### config.mk
export PLATFORM = ihp-sg13g2
export DESIGN_NAME = updown_counter_mod
export DESIGN_NICKNAME = d
export VERILOG_FILES = /design/src/rtl/updown_counter_mod.sv
export SDC_FILE = /design/constraint.sdc
export NUM_CORES = 1
export LEC_CHECK = 0
export BUFFER_PORTS_ARGS = -buffer_cell sg13g2_buf_2
export CORE_AREA = 25 25 116 119
export DETAILED_ROUTE_END_ITERATION = 10
export DIE_AREA = 0 0 141 144
export PLACE_DENSITY_LB_ADDON = 0.1
export SETUP_SLACK_MARGIN = 0.4
export SYNTH_ARGS = -nofsm -noshare
export SYNTH_HDL_FRONTEND = slang
export SYNTH_SLANG_ARGS = --single-unit
### constraint.sdc
create_clock -name clk -period 3.35 [get_ports clk]
set_input_delay 0 -clock clk [delete_from_list [all_inputs] [get_ports clk]]
set_output_delay 0 -clock clk [all_outputs]
set_load 0.02 [all_outputs]
### src/rtl/updown_counter_mod.sv
// Loadable up/down counter with a run-time modulus (limit+1), a fixed step,
// wrap or saturate at the bounds, a terminal-count pulse and a sticky overflow flag.
module updown_counter_mod #(
    parameter int WIDTH   = 8,
    parameter int STEP    = 1,
    parameter int RST_VAL = 0
) (
    input  logic             clk,
    input  logic             rst_n,
    input  logic             enable,
    input  logic             upordown,
    input  logic             load,
    input  logic [WIDTH-1:0] num2load,
    input  logic             clear,
    input  logic [WIDTH-1:0] limit,
    input  logic             sat_mode,
    input  logic             ovf_clr,
    output logic [WIDTH-1:0] count,
    output logic             tc,
    output logic             ovf,
    output logic             at_max,
    output logic             at_min
);

    localparam logic [WIDTH:0]   STEP_X = (WIDTH + 1)'(STEP);
    localparam logic [WIDTH-1:0] RST_V  = WIDTH'(RST_VAL);
    localparam logic [WIDTH:0]   ONE_X  = (WIDTH + 1)'(1);

    // One extra bit so that count+STEP and limit+1 never alias modulo 2^WIDTH.
    logic [WIDTH:0] count_x;
    logic [WIDTH:0] limit_x;
    logic [WIDTH:0] mod_x;
    logic [WIDTH:0] sum_x;
    logic [WIDTH:0] up_wrap_x;
    logic [WIDTH:0] dn_wrap_x;
    logic           above;
    logic           step_fits;

    assign count_x   = {1'b0, count};
    assign limit_x   = {1'b0, limit};
    assign mod_x     = limit_x + ONE_X;
    assign sum_x     = count_x + STEP_X;
    assign up_wrap_x = sum_x - mod_x;
    assign dn_wrap_x = count_x + mod_x - STEP_X;
    assign above     = (count_x > limit_x);
    assign step_fits = (STEP_X <= mod_x);

    // Wrapped results are always below limit+1, so their top bit is always zero.
    logic unused_bits;
    assign unused_bits = &{1'b0, up_wrap_x[WIDTH], dn_wrap_x[WIDTH]};

    logic [WIDTH-1:0] up_next;
    logic             up_evt;
    logic [WIDTH-1:0] dn_next;
    logic             dn_evt;

    always_comb begin
        up_next = limit;
        up_evt  = 1'b1;
        if (above) begin
            up_next = sat_mode ? limit : '0;
            up_evt  = 1'b1;
        end else if (sum_x <= limit_x) begin
            up_next = sum_x[WIDTH-1:0];
            up_evt  = 1'b0;
        end else if (!sat_mode && step_fits) begin
            up_next = up_wrap_x[WIDTH-1:0];
            up_evt  = 1'b1;
        end
    end

    // A stale count above a freshly lowered limit is pulled back silently on a down step.
    always_comb begin
        dn_next = '0;
        dn_evt  = 1'b1;
        if (above) begin
            dn_next = limit;
            dn_evt  = 1'b0;
        end else if (count_x >= STEP_X) begin
            dn_next = count - STEP_X[WIDTH-1:0];
            dn_evt  = 1'b0;
        end else if (!sat_mode && step_fits) begin
            dn_next = dn_wrap_x[WIDTH-1:0];
            dn_evt  = 1'b1;
        end
    end

    logic [WIDTH-1:0] load_val;
    logic [WIDTH-1:0] next_count;
    logic             next_evt;

    assign load_val = (num2load > limit) ? limit : num2load;

    always_comb begin
        next_count = count;
        next_evt   = 1'b0;
        if (clear) begin
            next_count = RST_V;
        end else if (load) begin
            next_count = load_val;
        end else if (enable) begin
            next_count = upordown ? up_next : dn_next;
            next_evt   = upordown ? up_evt  : dn_evt;
        end
    end

    always_ff @(posedge clk or negedge rst_n) begin
        if (!rst_n) begin
            count <= RST_V;
            tc    <= 1'b0;
            ovf   <= 1'b0;
        end else begin
            count <= next_count;
            tc    <= next_evt;
            if (next_evt) begin
                ovf <= 1'b1;
            end else if (ovf_clr) begin
                ovf <= 1'b0;
            end
        end
    end

    assign at_max = (count == limit);
    assign at_min = (count == '0);

endmodule

==> reports/metrics.yaml, run 1 <==
logic_synthesis:
  yosysWarnings: 1
  synth_most_common_cell: "a21oi_1"
  synth_cell_types: 38
  synth_top_area_share_pct: 12.3
  avgSynthCellArea_sq_um: 11.8
  netlist_instances: 338
  synth_area_leader_cell: "dfrbpq_1"
  synth_area_leaders: "dfrbpq_1 (12%), a21oi_1 (8.4%), xnor2_1 (7.7%), o21ai_1 (6.8%), nor2_1 (5.8%)"
  ys_seq_area_share_pct: 12.3
  syn_area_sq_mm: 0.00397
  netlist_top_cells_count: "a21oi_1 (37), nor2_1 (32), o21ai_1 (30)"
  syn_nets: 362
  synth_flop_cell: "dfrbpq_1"
  ys_ff_latch: 10
die:
  fp.coreArea_sq_mm: 0.00819
  die_h_um: 144
  dieArea_sq_mm: 0.0203
  io_pins: 36
  start_util_pct: 48.5
  die_w_um: 141
  row_count: 24
  n_tap_cell: 0
final_layout:
  drive_gt1_share_pct: 14.9
  seq_area_sq_um: 490
  final_area_sq_mm: 0.00424
  fillCellCount: 529
  syn_to_final_growth_pct: 6.62
  n_antenna_cell: 0
  finish.utilization_pct: 51.8
  nNetsFinal: 408
  multi_input_area_sq_mm: 0.00308
clock_network:
  clk_latency_ns: 0.17
  cts_buffers: 3
  cts.clk_slew.worst_paths_ns: 0.04
  cts.sinks: 10
  cts_resized: 0
  cts_tree: "done"
  ctsHoldBuffers: 0
  ctsHtreeMaxLevel: 1
  cts_setup_buffers: 0
  ctsRootBufferMaster: "buf_4"
  clockBufferDepth: 2
global_routing:
  grt_max_degree: 9
  grt_usage_pct: 6.65
  grt_first_pass_wirelength_um: 15800
  grt-ovfl-total: 0
  antenna_found_initial: 0
  grt_pass1_vias: 2546
power_and_ir_drop:
  leakagePower_uw: 0.259
  p_per_area_mw_per_mm2: 130
  peakVddDrop_v: 0.00110
setup_path:
  cp.required_ns: 3.40
  startpoint_type: "flop"
  critPathKind: "flop to flop"
  arrival_ns: 1.90
  cp-end-kind: "flop"
  r2r_cells: 10
  path_max_fanout: 8
  r2r_slack_ns: 1.50
place:
  dp_hpwl_um: 8550
  place_area_sq_mm: 0.00419
  place_congestion: 0.496
  port_buffers: 35
job:
  drv_cap: 0
timing:
  max_slew_margin_pct: 79.2
  tns_ns: 0
  min_period_ns: 1.85
  period_share_pct: 55.3
  final_hold_viol_count: 0
  max_freq_mhz: 540
  rsz0062_at_grt: "no"
  fin_hold_ws_ns: 0.0188
  fanout_violations: 0
  skew_ns: 0.00105
  worst_slew_pin_slew_ns: 0.522
  finalSetupViolCount: 0
  report.final.slew_viol_count: 0
routing:
  drc_errors: 0
  first_pass_iters: 4
  drtIter0Drc: 145
  routed-via-count: 2559
  wl_per_cell_um: 26.5
  postRouteAntennaNets: 0
  wirelength_um: 10100
  avgViaCountPerCell: 6.70
min_path:
  hold_class: "input pin to asynchronous set/reset pin"
outcome:
  status: "finished clean"
-- report_power, final --
| group | total, uW | switching, uW | internal, uW |
|---|---|---|---|
| clock | 59.8 | 26.7 | 32.9 |
| combinational | 306 | 177 | 129 |
| sequential | 185 | 8.97 | 176 |
-- kinds of logic after synthesis --
group,synth area share [%]
flops,12.3
compound gates,25.9
xor+xnor,9.50
simple gates,34.1
mux,8.08
buf+inv,10.0
-- final cells by class --
type                            count  area share, %
Timing Repair Buffer               61           11.9
Clock buffer                        3           1.03
Sequential cell                    10           11.6
Inverter                           20           2.66
Multi-Input combinational cell    288           72.8
-- cell usage in the layout, fill, tap and decap left out --
cell / Yosys / final
a22oi_1: 6 / 6
and3_1: 3 / 3
xnor2_1: 21 / 21
buf_2: 6 / 35
a21oi_1: 37 / 37
a21o_2: 1 / 1
nor2_2: 1 / 1
or4_1: 2 / 2
nor2_1: 32 / 32
and3_2: 1 / 1
mux2_1: 10 / 10
nor4_2: 2 / 2
inv_1: 18 / 18
and2_1: 4 / 4
o21ai_1: 30 / 30
buf_4: 6 / 3
or3_1: 6 / 6
a221oi_1: 10 / 10
nor2b_1: 12 / 12
nor3_1: 11 / 11
nor3_2: 1 / 1
or2_1: 5 / 5
buf_1: 4 / 26
xor2_1: 5 / 5
nand3b_1: 2 / 2
inv_2: 2 / 2
and4_1: 4 / 4
a21o_1: 11 / 11
nand2b_1: 12 / 12
nand3_1: 8 / 8
nand2_1: 26 / 26
nor4_1: 5 / 5
a21oi_2: 4 / 4
nand4_1: 9 / 9
mux2_2: 7 / 7
dfrbpq_1: 10 / 10
-- routing by layer --
metal	GRT usage [%]	vias to the layer above	routed length, um
Metal1	-	1298	-
Metal2	15.9	1188	5090
Metal3	11.0	70	4640
Metal4	0.133	3	364
Metal5	0	-	15
-- through the flow --
step	total power [uW]	std cells	setup WS, ns
final	550	382	1.50
after global placement	488	379	1.53
after detailed placement	488	379	1.54
after floorplan	419	338	1.83
after CTS	548	382	1.53
after global routing	588	382	1.33
-- critical path, stage by stage (launching register included) --
cell and delay, ns:
dfrbpq_1 0.19, buf_1 0.16, buf_1 0.19, nor2b_1 0.07, a221oi_1 0.17, a21oi_2 0.19
o21ai_1 0.19, or4_1 0.14, a21oi_1 0.08, nor4_1 0.20, a21o_1 0.15
-- state kept, by name, summed over array words and instances (netlist names) --
register	cells
ovf	1
count	8
tc	1
-- worst paths after layout --
kind                          start  endpoint
setup / recovery           count[1]  count[6]
hold / removal                rst_n  count[2]
setup reg to reg           count[1]  count[6]
hold reg to reg                 ovf       ovf
max in group asynchronous     rst_n        tc
min in group clk            ovf_clr       ovf
Note: power is estimated with default switching activity, not from simulation.
==> inputs of run 2 (changes only) <==
==> constraint.sdc (replaced) <==
create_clock -name clk -period 1.7 [get_ports clk]
set_input_delay 0 -clock clk [delete_from_list [all_inputs] [get_ports clk]]
set_output_delay 0 -clock clk [all_outputs]
set_load 0.02 [all_outputs]
==> run 2 against run 1 <==
  * Sequential power increased by 100%
  * Combinational power increased by 130%
  * Clock skew increased by 0.0022 ns
  * Clock power increased by 94%
  * Register-to-register slack got worse by 1.4 ns
  * Clock-buffer cell count unchanged
  * Total power increased by 120%
  * Cell count increased by 13%
  * First-iteration DRC count increased by 52%
  * Maximum frequency increased by 18%
  * Wire length increased by 7.3%
==> reports/metrics.yaml, run 2 (synthesized netlist as in run 1, its figures left out) <==
timing:
  final_hold_viol_count: 0  # unchanged
  rsz0062_at_grt: "yes"
  fanout_violations: 0  # unchanged
  report.final.slew_viol_count: 0  # unchanged
  tns_ns: 0  # unchanged
  finalSetupViolCount: 0  # unchanged
  min_period_ns: 1.56  # -0.289 ns
  worst_slew_pin_slew_ns: 0.481  # -0.0417 ns
  setup_slack_ns: 0.138  # -1.36 ns
  period_share_pct: 91.9  # +37 points
  max_slew_margin_pct: 80.8  # +1.7 points
  max_freq_mhz: 640  # +18%
  skew_ns: 0.00325  # +0.00220 ns
setup_path:
  critPathKind: "flop to flop"
  path_max_fanout: 6  # -2
  cp.required_ns: 1.74  # -1.66 ns
  startpoint_type: "flop"
  arrival_ns: 1.60  # -0.30 ns
  r2r-start: "count[2]"
  cp-end-kind: "flop"
  cp-startpoint: "count[2]"
clock_network:
  cts.sinks: 10  # unchanged
  cts.clk_slew.worst_paths_ns: 0.04  # about the same
  ctsHoldBuffers: 0  # unchanged
  cts_buffers: 3  # unchanged
  cts_tree: "done"
  ctsHtreeMaxLevel: 1  # unchanged
  clk_latency_ns: 0.17  # about the same
  clockBufferDepth: 2  # unchanged
  ctsRootBufferMaster: "buf_4"
routing:
  wl_per_cell_um: 25.1  # -5.1%
  routed-via-count: 2763  # +8.0%
  postRouteAntennaNets: 0  # unchanged
  drtIter0Drc: 220  # +52%
  route.metal3.wl_um: 4810  # +3.6%
  wl_metal4_um: 614  # +69%
  first_pass_iters: 4  # unchanged
  drc_errors: 0  # unchanged
  highest_layer: "Metal4"
  avgViaCountPerCell: 6.40  # -4.5%
  wl_metal2_um: 5430  # +6.7%
  wirelength_um: 10900  # +7.3%
final_layout:
  drive_gt1_share_pct: 21.8  # +6.8 points
  final_cell_mix: "buf_1 (63), buf_2 (44), a21oi_1 (33)"
  n_antenna_cell: 0  # unchanged
  largestRegisters: "count: 8 flops, ovf: 1 flops, tc: 1 flops"
  largest_reg_flops: 8  # unchanged
  syn_to_final_growth_pct: 20.3
  finish.utilization_pct: 58.4  # +6.6 points
  regMostFlops: "count"
  nNetsFinal: 458  # +12%
  final_area_sq_mm: 0.00478  # +13%
  final_common_cell: "buf_1"
die:
  start_util_pct: 48.5  # unchanged
  die_h_um: 144  # unchanged
  n_tap_cell: 0  # unchanged
  die_w_um: 141  # unchanged
  fp.coreArea_sq_mm: 0.00819  # unchanged
  io_pins: 36  # unchanged
  row_count: 24  # unchanged
  dieArea_sq_mm: 0.0203  # unchanged
place:
  place_area_sq_mm: 0.00435  # +3.9%
  dp_hpwl_um: 8790  # +2.7%
  pre_cts_ws_ns: 0.000365  # -1.54 ns
  place_congestion: 0.498  # +0.42%
  port_buffers: 35  # unchanged
power_and_ir_drop:
  fin_total_pwr_uw: 1190  # +120%
  leakagePower_uw: 0.228  # -12%
  peakVddDrop_v: 0.00289  # +160%
  p_per_area_mw_per_mm2: 249  # +92%
global_routing:
  grt_first_pass_wirelength_um: 16800  # +6.5%
  grt_usage_pct: 7.05  # +0.40 points
  grt_max_degree: 9  # unchanged
  antenna_found_initial: 0  # unchanged
  grt_pass1_vias: 2713  # +6.6%
  grt-ovfl-total: 0  # unchanged
outcome:
  status: "finished clean"
job:
  drv_cap: 0  # unchanged
min_path:
  hold_class: "input pin to asynchronous set/reset pin"
==> run 2: cell types whose count changed in the layout (fill, tap and decap cells not counted), moves of 8 or more <==
cell	before	now
buf_1	26	63
buf_2	35	44
dfrbpq_1	10	2
dfrbpq_2	0	8
==> run 2: worst max-delay path, cell delays in order, from the launching register on <==
cell	delay, ns
dfrbpq_2	0.23
nand2b_1	0.11
buf_1	0.10
a221oi_1	0.13
a21o_1	0.18
a21o_2	0.17
nor4_2	0.06
a221oi_1	0.18
a21oi_1	0.08
or3_1	0.19
==> run 2: worst paths after layout <==
kind | to | slack (ns) | depth (start not counted)
max in group asynchronous | ovf | 1.38 | 2
worst max register to register | count[7] | 0.14 | 9
worst max-delay path | count[7] | 0.14 | 9
worst min-delay path | count[0] | 0.02 | 1
min in group clk | ovf | 0.03 | 3
worst min register to register | ovf | 0.30 | 2
==> run 2: cell type report <==
cell class              instances  area (sq um)
clock buffers                   3          43.5
fillers                       524          3410
inverters                      20           112
multi-input cells             288          3170
flip-flops and latches         10           504
repair buffers                111           951
==> run 2: through the flow <==
stage               hold slack [ns]  cells
finish                       0.0175    432
global route                 0.0161    432
global placement              0.189    398
floorplan                    0.0970    338
detailed placement            0.198    398
CTS                          0.0140    425
==> run 2: what timing repair did <==
item / 4_1_cts / 5_1_grt
cloned: 0 / 0
hold endpoints to repair: 0 / 0
setup endpoints to repair: 10 / 10
gates resized for setup: 23 / 9
pin swaps: 18 / 19
setup buffers: 24 / 7
==> run 2: where the power goes <==
group / internal [uW] / total [uW] / switching, uW
clock network: 64.7 / 116 / 50.7
logic: 322 / 699 / 377
registers: 352 / 377 / 24.5
total: 739 / 1190 / 452
==> run 2: per-layer routing <==
metal / track usage (%) / up-vias
Metal1: - / 1405
Metal4: 0 / 0
Metal2: 17.4 / 1251
Metal3: 11.4 / 107
Metal5: 0 / -
==> inputs of run 3 (changes only) <==
--- a/config.mk
+++ b/config.mk
@@ -5,10 +5,11 @@
 export SDC_FILE = /design/constraint.sdc
 export NUM_CORES = 1
 export LEC_CHECK = 0
+export ABC_AREA = 1
 export BUFFER_PORTS_ARGS = -buffer_cell sg13g2_buf_2
-export CORE_AREA = 25 25 116 119
+export CORE_AREA = 25 25 105 108
 export DETAILED_ROUTE_END_ITERATION = 10
-export DIE_AREA = 0 0 141 144
+export DIE_AREA = 0 0 130 133
 export PLACE_DENSITY_LB_ADDON = 0.1
 export SETUP_SLACK_MARGIN = 0.4
 export SYNTH_ARGS = -nofsm -noshare
==> run 3 against run 2 <==
  * Clock-buffer cell count rose by 1
  * Die area fell by 15%
  * Sequential cell count did not move
  * Critical endpoint is now count[2]
==> reports/metrics.yaml, run 3 <==
final_layout:
  largestRegisters: "count: 8 flops, ovf: 1 flops, tc: 1 flops"
  drive_gt1_share_pct: 29.5  # +7.7 points
  nNetsFinal: 439  # -4.1%
  n_antenna_cell: 0  # unchanged
  final_area_sq_mm: 0.00422  # -12%
  syn_to_final_growth_pct: 36.8
  final_cell_mix: "nand2_1 (51), buf_1 (51), buf_2 (47)"
  largest_reg_flops: 8  # unchanged
  regMostFlops: "count"
global_routing:
  antenna_found_initial: 0  # unchanged
  grt-ovfl-total: 0  # unchanged
  grt_max_degree: 9  # unchanged
  grt_use_metal4_pct: 0.240  # +0.24 points
  grt_util_metal2_pct: 17.7  # +0.29 points
  grt_usage_pct: 7.00  # -0.052 points
  grtUsagemetal3_pct: 11.0  # -0.45 points
  grt_first_pass_wirelength_um: 14200  # -16%
  busiest_layer: "Metal2"
  grt_pass1_vias: 2357  # -13%
die:
  row_count: 21  # -13%
  io_pins: 36  # unchanged
  die_w_um: 130  # -7.8%
  n_tap_cell: 0  # unchanged
  die_h_um: 133  # -7.6%
  fp.coreArea_sq_mm: 0.00629  # -23%
  dieArea_sq_mm: 0.0173  # -15%
  start_util_pct: 49.1  # +0.58 points
timing:
  max_freq_mhz: 610  # -4.7%
  finalSetupViolCount: 0  # unchanged
  fanout_violations: 0  # unchanged
  min_period_ns: 1.64  # +0.0771 ns
  worst_slew_pin_slew_ns: 0.269  # -0.211 ns
  period_share_pct: 96.4  # +4.5 points
  max_slew_margin_pct: 89.3  # +8.4 points
  skew_ns: 0.00569  # +0.00243 ns
  report.final.slew_viol_count: 0  # unchanged
  rsz0062_at_grt: "yes"
  final_hold_viol_count: 0  # unchanged
  fin_hold_ws_ns: 0.0140  # -0.00348 ns
setup_path:
  critPathKind: "flop to flop"
  startpoint_type: "flop"
  cp.required_ns: 1.75  # about the same
  cp-end-kind: "flop"
  arrival_ns: 1.69  # +0.09 ns
  path_max_fanout: 4  # -2
routing:
  drtIter0Drc: 158  # -28%
  wirelength_um: 9090  # -16%
  postRouteAntennaNets: 0  # unchanged
  first_pass_iters: 4  # unchanged
  routed-via-count: 2353  # -15%
  drc_errors: 0  # unchanged
  wl_per_cell_um: 21.9  # -13%
  avgViaCountPerCell: 5.68  # -11%
outcome:
  status: "finished clean"
clock_network:
  clk_latency_ns: 0.18  # about the same
  ctsHtreeMaxLevel: 1  # unchanged
  clockBufferDepth: 2  # unchanged
  cts_buffers: 3  # unchanged
  cts_tree: "done"
  ctsRootBufferMaster: "buf_4"
  cts.clk_slew.worst_paths_ns: 0.05  # about the same
  cts.sinks: 10  # unchanged
min_path:
  hold_class: "input pin to flop"
logic_synthesis:
  synth_area_leader_cell: "dfrbpq_1"
  synth_cell_types: 25  # -34%
  avgSynthCellArea_sq_um: 10.0  # -15%
  synth_area_leaders: "dfrbpq_1 (16%), nand2_1 (14%), a21oi_1 (9.4%), inv_1 (8.8%), xnor2_1 (7.1%)"
  syn_area_sq_mm: 0.00309  # -22%
  ys_seq_area_share_pct: 15.9  # +3.5 points
  syn_nets: 332  # -8.3%
  ys_ff_latch: 10  # unchanged
  netlist_top_cells_count: "nand2_1 (59), inv_1 (50), a21oi_1 (32)"
  synth_most_common_cell: "nand2_1"
  synth_top_area_share_pct: 15.9  # +3.5 points
  synth_flop_cell: "dfrbpq_1"
  yosysWarnings: 1  # unchanged
  netlist_instances: 308  # -8.9%
power_and_ir_drop:
  leakagePower_uw: 0.154  # -33%
  p_per_area_mw_per_mm2: 291  # +17%
  fin_total_pwr_uw: 1230  # +3.3%
  peakVddDrop_v: 0.00202  # -30%
place:
  dp_hpwl_um: 6780  # -23%
  port_buffers: 35  # unchanged
  place_area_sq_mm: 0.00351  # -19%
  place_congestion: 0.513  # +2.9%
job:
  drv_cap: 0  # unchanged
==> run 3: routing by layer <==
layer | wire (um) | up-vias
Metal2 | 4550 | 1022
Metal1 | - | 1230
Metal5 | 0 | -
Metal3 | 3990 | 101
Metal4 | 543 | 0
==> run 3: critical path: stages (launching register included) <==
cell and delay (ns):
dfrbpq_2 0.21, nor2_2 0.09, buf_1 0.09, buf_1 0.07
buf_1 0.06, buf_1 0.08, buf_1 0.07, buf_1 0.06
buf_1 0.07, buf_1 0.07, buf_1 0.06, buf_2 0.08
nor2_2 0.03, o21ai_1 0.11, o21ai_1 0.08, nand2_1 0.05
o21ai_1 0.05, o21ai_1 0.10, a22oi_1 0.09
==> run 3: cells by family (layout without fill, tap and decap cells) <==
kind of cell,count (synthesis),count (layout),synth area share [%]
buffers and inverters,56,162,11.5
AND/OR/NAND/NOR,147,147,39.7
flip-flops,10,10,15.9
AO/OA/AOI/OAI,78,78,25.0
XOR/XNOR,17,17,7.99
==> run 3: layout make-up <==
type | instances | area (sq um)
fill | 362 | 2060
timing repair buffer | 105 | 992
inverter | 53 | 336
sequential | 10 | 504
multi-input combinational | 242 | 2340
clock buffer | 4 | 50.8
==> run 3: final timing paths <==
kind | start | end | slack [ns] | cells after the start
max in group asynchronous | rst_n | count[7] | 1.00 | 3
max reg2reg | count[0] | count[2] | 0.06 | 18
min in group asynchronous | rst_n | count[0] | 0.37 | 2
min | ovf_clr | ovf | 0.01 | 3
max | count[0] | count[2] | 0.06 | 18
min reg2reg | ovf | ovf | 0.30 | 2
==> run 3: timing repair <==
action	4_1_cts	5_1_grt
hold endpoints to repair	2	0
resized for setup	19	27
hold buffers	1	0
endpoints found under the setup margin	11	12
pin swaps	22	12
setup buffers	50	7
==> run 3: through the flow <==
| step | setup TNS, ns | cells | util, % | setup WS, ns |
|---|---|---|---|---|
| after detailed placement | 0 | 352 | 55.8 | 0.0840 |
| after global routing | -0.0640 | 414 | 67.2 | -0.0640 |
| after CTS | 0 | 407 | 64.4 | 0.219 |
| final | 0 | 414 | 67.2 | 0.0609 |
| after global placement | 0 | 352 | 55.8 | 0.110 |
| after floorplan | 0 | 308 | - | 0.224 |
==> run 3: power by group <==
group / internal (uW) / switching [uW] / total [uW]
sequential: 361 / 26.4 / 387
clock: 71.7 / 65.5 / 137
combinational: 305 / 400 / 705
